===== config.mk =====
export PLATFORM = asap7
export DESIGN_NAME = ldm_stm_sequencer
export DESIGN_NICKNAME = d
export VERILOG_FILES = /design/src/rtl/mem_op_pkg.sv /design/src/rtl/lowest_set_bit.sv /design/src/rtl/ldm_stm_sequencer.sv
export SDC_FILE = /design/constraint.sdc
export NUM_CORES = 1
export LEC_CHECK = 0
export BUFFER_PORTS_ARGS = -buffer_cell BUFx2_ASAP7_75t_R
export CAP_MARGIN = 20
export CORE_MARGIN = 1.2
export CORE_UTILIZATION = 46
export CORNER = TC
export DETAILED_ROUTE_END_ITERATION = 10
export MAX_ROUTING_LAYER = M5
export PLACE_DENSITY = 0.71
export RECOVER_POWER = 100
export SLEW_MARGIN = 20
export SYNTH_ARGS = -nofsm -noshare
export SYNTH_HDL_FRONTEND = slang
export SYNTH_SLANG_ARGS = --single-unit

===== constraint.sdc =====
# times in ps, capacitances in fF
create_clock -name clk -period 935 [get_ports clk]
set_input_delay 233.75 -clock clk [delete_from_list [all_inputs] [get_ports clk]]
set_output_delay 233.75 -clock clk [all_outputs]
set_load 5 [all_outputs]

===== src/rtl/mem_op_pkg.sv =====
// Shared opcode encodings (instruction bits 15:9) and sequencer state type.
// The data-memory decoder imports the same opcode constants.
package mem_op_pkg;

  // LDM/STM are matched on their top five bits; the low bits name the base register.
  localparam logic [4:0] OP_STM_HI = 5'b1100_0;
  localparam logic [4:0] OP_LDM_HI = 5'b1100_1;
  localparam logic [6:0] OP_PUSH   = 7'b1011_010;
  localparam logic [6:0] OP_POP    = 7'b1011_110;

  localparam logic [3:0] REG_SP = 4'd13;
  localparam logic [3:0] REG_LR = 4'd14;
  localparam logic [3:0] REG_PC = 4'd15;

  typedef enum logic [1:0] {
    S_IDLE = 2'd0,
    S_XFER = 2'd1,
    S_TAIL = 2'd2,
    S_DONE = 2'd3
  } seq_state_t;

  // Number of registers named by a 9-bit list.
  function automatic logic [3:0] popcount9(input logic [8:0] v);
    logic [3:0] c;
    c = '0;
    for (int i = 0; i < 9; i++) c = c + {3'b000, v[i]};
    return c;
  endfunction

endpackage


===== src/rtl/lowest_set_bit.sv =====
// 9-bit priority encoder: index of the lowest set bit and a valid flag.
module lowest_set_bit (
  input  logic [8:0] i_bits,
  output logic [3:0] o_idx,
  output logic       o_valid
);

  // Scan from the top down so the lowest set bit wins.
  always_comb begin
    o_idx   = '0;
    o_valid = 1'b0;
    for (int i = 8; i >= 0; i--) begin
      if (i_bits[i]) begin
        o_idx   = 4'(i);
        o_valid = 1'b1;
      end
    end
  end

endmodule


===== src/rtl/ldm_stm_sequencer.sv =====
// LDM/STM/PUSH/POP beat sequencer: one memory beat per listed register,
// lowest register first, then an optional base-register writeback.
// Optional macro SEQ_STALL_EN adds a stall input that freezes the sequencer
// and blanks the strobes (mem_write_en, rf_write_en, wb_en, done).
// Handshake: start is sampled only in IDLE; busy is high from the cycle after
// acceptance through the done cycle; done is a single-cycle pulse.
module ldm_stm_sequencer
  import mem_op_pkg::*;
#(
  parameter int ADDR_W = 32
) (
  input  logic              clk,
  input  logic              rst,
  input  logic              start,
  input  logic [6:0]        opCode,
  input  logic [8:0]        reg_list,
  input  logic [ADDR_W-1:0] base_val,
`ifdef SEQ_STALL_EN
  input  logic              stall,
`endif
  output logic              busy,
  output logic              mem_write_en,
  output logic [6:0]        mem_opCode,
  output logic [ADDR_W-1:0] mem_addr,
  output logic [3:0]        st_reg,
  output logic              rf_write_en,
  output logic [3:0]        rf_waddr,
  output logic              wb_en,
  output logic [3:0]        wb_reg,
  output logic [ADDR_W-1:0] wb_val,
  output logic              done,
  output seq_state_t        dbg_state
);

  seq_state_t        r_state, w_state_next;
  logic [6:0]        r_op;
  logic [8:0]        r_list;
  logic [ADDR_W-1:0] r_addr;
  logic              r_is_load;
  logic [3:0]        r_hi_reg;
  logic              r_wb_ok;
  logic [3:0]        r_wb_reg;
  logic [ADDR_W-1:0] r_wb_val;
  logic              r_rf_we;
  logic [3:0]        r_rf_waddr;

  logic              w_stall;
  logic              w_is_stm, w_is_ldm, w_is_push, w_is_pop, w_accept;
  logic [8:0]        w_eff_list, w_list_next;
  logic [3:0]        w_n, w_idx, w_cur_reg;
  logic              w_valid, w_last;
  logic [ADDR_W-1:0] w_four_n;

`ifdef SEQ_STALL_EN
  assign w_stall = stall;
`else
  assign w_stall = 1'b0;
`endif

  assign w_is_stm  = (opCode[6:2] == OP_STM_HI);
  assign w_is_ldm  = (opCode[6:2] == OP_LDM_HI);
  assign w_is_push = (opCode == OP_PUSH);
  assign w_is_pop  = (opCode == OP_POP);
  assign w_accept  = (r_state == S_IDLE) && start && !w_stall &&
                     (w_is_stm || w_is_ldm || w_is_push || w_is_pop);

  // Bit 8 only means something for PUSH (LR) and POP (PC).
  assign w_eff_list = (w_is_push || w_is_pop) ? reg_list : {1'b0, reg_list[7:0]};
  assign w_n        = popcount9(w_eff_list);
  assign w_four_n   = ADDR_W'({w_n, 2'b00});

  lowest_set_bit u_lsb (
    .i_bits  (r_list),
    .o_idx   (w_idx),
    .o_valid (w_valid)
  );

  assign w_cur_reg   = (w_idx == 4'd8) ? r_hi_reg : w_idx;
  assign w_list_next = r_list & ~(9'd1 << w_idx);
  assign w_last      = !w_valid || (w_list_next == 9'd0);

  assign rf_write_en = r_rf_we && !w_stall;
  assign rf_waddr    = r_rf_waddr;
  assign dbg_state   = r_state;

  // State register; stall holds the current state.
  always_ff @(posedge clk or posedge rst) begin
    if (rst) r_state <= S_IDLE;
    else if (!w_stall) r_state <= w_state_next;
  end

  // Next-state decode and per-state outputs.
  always_comb begin
    w_state_next = r_state;
    busy         = 1'b0;
    mem_write_en = 1'b0;
    mem_opCode   = '0;
    mem_addr     = '0;
    st_reg       = '0;
    done         = 1'b0;
    wb_en        = 1'b0;
    wb_reg       = '0;
    wb_val       = '0;
    case (r_state)
      S_IDLE: begin
        if (w_accept) w_state_next = (w_eff_list == 9'd0) ? S_DONE : S_XFER;
      end
      S_XFER: begin
        busy       = 1'b1;
        mem_opCode = r_op;
        mem_addr   = r_addr;
        if (!r_is_load) begin
          mem_write_en = !w_stall;
          st_reg       = w_cur_reg;
        end
        if (w_last) w_state_next = r_is_load ? S_TAIL : S_DONE;
      end
      S_TAIL: begin
        busy         = 1'b1;
        mem_opCode   = r_op;
        w_state_next = S_DONE;
      end
      S_DONE: begin
        busy         = 1'b1;
        mem_opCode   = r_op;
        done         = !w_stall;
        if (r_wb_ok) begin
          wb_en  = !w_stall;
          wb_reg = r_wb_reg;
          wb_val = r_wb_val;
        end
        w_state_next = S_IDLE;
      end
      default: w_state_next = S_IDLE;
    endcase
  end

  // Datapath: latch the request, walk the list, delay load writes by one cycle.
  always_ff @(posedge clk or posedge rst) begin
    if (rst) begin
      r_op       <= '0;
      r_list     <= '0;
      r_addr     <= '0;
      r_is_load  <= 1'b0;
      r_hi_reg   <= '0;
      r_wb_ok    <= 1'b0;
      r_wb_reg   <= '0;
      r_wb_val   <= '0;
      r_rf_we    <= 1'b0;
      r_rf_waddr <= '0;
    end else if (!w_stall) begin
      case (r_state)
        S_IDLE: begin
          r_rf_we    <= 1'b0;
          r_rf_waddr <= '0;
          if (w_accept) begin
            r_op      <= opCode;
            r_list    <= w_eff_list;
            r_addr    <= w_is_push ? (base_val - w_four_n) : base_val;
            r_is_load <= w_is_ldm || w_is_pop;
            r_hi_reg  <= w_is_pop ? REG_PC : REG_LR;
            r_wb_reg  <= (w_is_push || w_is_pop) ? REG_SP : {1'b0, opCode[2:0]};
            r_wb_val  <= w_is_push ? (base_val - w_four_n) : (base_val + w_four_n);
            // LDM that reloads its own base keeps the loaded value.
            r_wb_ok   <= (w_n != 4'd0) && !(w_is_ldm && reg_list[opCode[2:0]]);
          end
        end
        S_XFER: begin
          r_list     <= w_list_next;
          r_addr     <= r_addr + ADDR_W'(4);
          r_rf_we    <= r_is_load;
          r_rf_waddr <= r_is_load ? w_cur_reg : 4'd0;
        end
        default: begin
          r_rf_we    <= 1'b0;
          r_rf_waddr <= '0;
        end
      endcase
    end
  end

endmodule


==> qor.yml <==
timing:
  setup_tns_ps: 0
  fin_ws_ps: 62.9
  tightest_slew_ps: 354
  fin_crit_sh_pct: 93.3
  setup_violations: 0
  fin_hold_ws_ps: 56.7
  hold_viol: 0
  clock_skew_ps: 6.42
  timing.fmax_mhz: 1150
  fin_crit_ps: 872
  max-slew-margin-rel_pct: -10.6
  drv_slew: 38
  rsz0062_at_grt: "no"
routing:
  drtPass1Iterations: 6
  drt_iter0_markers: 242
  drc: 0
  wl_m3_um: 1340
  drt-m2-wl_um: 1150
  viasPerCell: 7.68
  routed_wl_um: 2920
  ant_nets: 0
  m4_length_um: 340
  vias: 9203
  avgRoutedWirePerCell_um: 2.43
die:
  die_h_um: 18.2
  die-width_um: 18.2
  rows: 57
  die-area_um2: 330
  start_util_pct: 47.3
  core_area_um2: 242
  boundaryPins: 141
logic_synthesis:
  ys.flop_type: "DFFASRHQNx1"
  synth_area_leader_cell: "DFFASRHQNx1"
  ys_async_sr_fraction_pct: 100
  synth_cell_types: 45
  synthCells: 888
  ys_ff_latch: 95
  synth_seq_area_share_pct: 31.5
  yosysTopAreaCellShare_pct: 31.5
  yosys-top-cells-area: "DFFASRHQNx1 (31%), NOR2x1 (7.7%), AO21x1 (4.3%)"
  ys_warn_count: 1
  synth_area_um2: 114
  avgSynthCellArea_um2: 0.129
setup_path:
  max_stage_delay_ps: 108
  cp_num_buf_inv: 5
  slowest_stage: "FAx1"
  end_kind: "flop"
  r2r-start: "dbg_state[1]"
  crit_type: "input pin to flop"
  cp.required_ps: 997
  cp_max_fo: 5
  crit_start: "reg_list[1]"
  critPathTopFamily: "adder cells"
  start_kind: "input pin"
  arrival_ps: 934
  path_cells: "BUFx2 -> INVx1 -> FAx1 -> FAx1 -> INVx1 -> FAx1 -> INVx1 -> FAx1 -> INVx1 -> NAND2x1 -> FAx1 -> OR2x2 -> AOI211x1 -> OR3x1 -> OR5x1 -> OA21x2 -> OA211x2"
  crit_path_frequent_cell: "FAx1"
hold_path:
  hp-start: "r_wb_reg[1]"
  hold_path_class: "flop to flop"
clock_network:
  cts_setup_buffers: 0
  cts_tree: "built"
  numCtsBuffers: 9
  path_clk_slew_ps: 32
  cts-resized-gates: 0
  insertion_delay_ps: 70
  cts_hold_buf: 0
  clockBufferDepth: 2
  htree_levels: 3
  cts.sinks: 95
  cts-root-buf: "BUFx4"
finish:
  layout_common_cells: "BUFx2 (150), NOR2x1 (100), DFFASRHQNx1 (95), TIEHIx1 (95), INVx1 (80)"
  area_growth_pct: 13.6
  layout_commonest_cell: "BUFx2"
  layout.cells.non_filler: 1199
  finalNetCount: 1139
  fillerInstances: 1360
  antenna_cells: 0
  drive_above_1_share_pct: 29.9
  top_regs: "r_addr: 32 flops, r_wb_val: 32 flops, r_list: 9 flops"
status:
  violations: "max-slew violations"
  outcome: "finished, violations left"
grt:
  grt_max_degree: 60
  track_usage_pct: 13.8
  grt_pass1_wl_um: 4420
  grt_overflow_total: 0
  grt_pass1_vias: 8183
power:
  p_per_area_nw_per_um2: 5470
  vdd_drop_max_mv: 2.61
  p_leak_nw: 92.8
  p_total_w: 0.000710
placed_design:
  gp_congestion: 0.647
  io_buffers: 140
  pre_cts_slack_ps: 0.428
  dp.cells: 1183
  hpwl_um: 2170
job:
  maxCapViolations: 0
==> power by group <==
group | internal (W) | leakage (nW) | switching, W
Combinational | 0.000161 | 73.4 | 0.000238
Clock | 0.0000276 | 2.13 | 0.0000456
Sequential | 0.000182 | 17.2 | 0.0000563
==> layout make-up <==
| class | instances | area (um^2) | share of cell area (%) |
|---|---|---|---|
| Multi-Input combinational cell | 644 | 69.6 | 53.6 |
| Sequential cell | 95 | 36.0 | 27.7 |
| Timing Repair Buffer | 154 | 11.3 | 8.69 |
| Tie cell | 95 | 4.16 | 3.20 |
| Inverter | 81 | 3.56 | 2.74 |
| Tap cell | 114 | 3.32 | 2.56 |
| Clock buffer | 11 | 1.27 | 0.977 |
| Clock inverter | 5 | 0.685 | 0.528 |
==> per-layer routing <==
layer / part of all wire, % / vias up / global-route usage, %
M6: 0 / 0 / -
M2: 39 / 5067 / 26.2
M5: 3.2 / 0 / 2.49
M7: 0 / - / -
M3: 46 / 653 / 19.9
M1: - / 3381 / -
M4: 12 / 102 / 3.23
==> stage by stage <==
step	utilization (%)	cell area [um^2]
after floorplan	-	118
after CTS	53.8	130
after global placement	53.0	128
after detailed placement	53.0	128
after global routing	53.7	130
final	53.7	130
==> Yosys cell counts, types with 2 or more instances <==
cell and number:
BUFx6f 2, NAND3x1 2, MAJx2 3, FAx1 8
AOI221x1 2, OA211x2 12, AO22x1 4, XNOR2x2 27
OAI22x1 2, BUFx2 61, AO32x1 12, INVx1 80
OR4x1 30, BUFx3 3, AOI21x1 28, AO221x1 9
AND5x1 8, OR3x1 50, NAND2x1 53, XOR2x2 11
AO21x1 56, AO31x2 6, AND4x1 19, OA21x2 44
NOR3x1 3, AOI211x1 11, OA33x2 3, NOR2x1 100
XNOR2x1 5, OAI21x1 32, OR2x2 18, OR5x1 11
AND2x2 19, OA31x2 5, DFFASRHQNx1 95, AND3x1 45
==> worst register-to-register path: stages, from the launching register on <==
cell	delay, ps
DFFASRHQNx1	126
AND2x2	72
OA211x2	123
BUFx3	102
NOR2x1	25
AO31x2	28
==> cell families after synthesis <==
logic type / synth area share [%]
buf+inv: 7.59
simple gates: 28.8
compound gates: 24.2
xor+xnor: 6.10
flops: 31.5
fa+ha+maj: 1.77
other cells: 0.0383
==> final timing paths <==
path                       cells past startpoint      endpoint  slack [ps]
min in group asynchronous                      2   rf_waddr[1]         243
hold reg to reg                                1   r_wb_reg[1]          57
hold / removal                                 1   r_wb_reg[1]          57
setup / recovery                              17  r_wb_val[11]          63
setup reg to reg                               5  r_wb_val[24]         444
max in group asynchronous                      3   r_hi_reg[2]         457
Note: power is estimated with default switching activity, not from simulation.
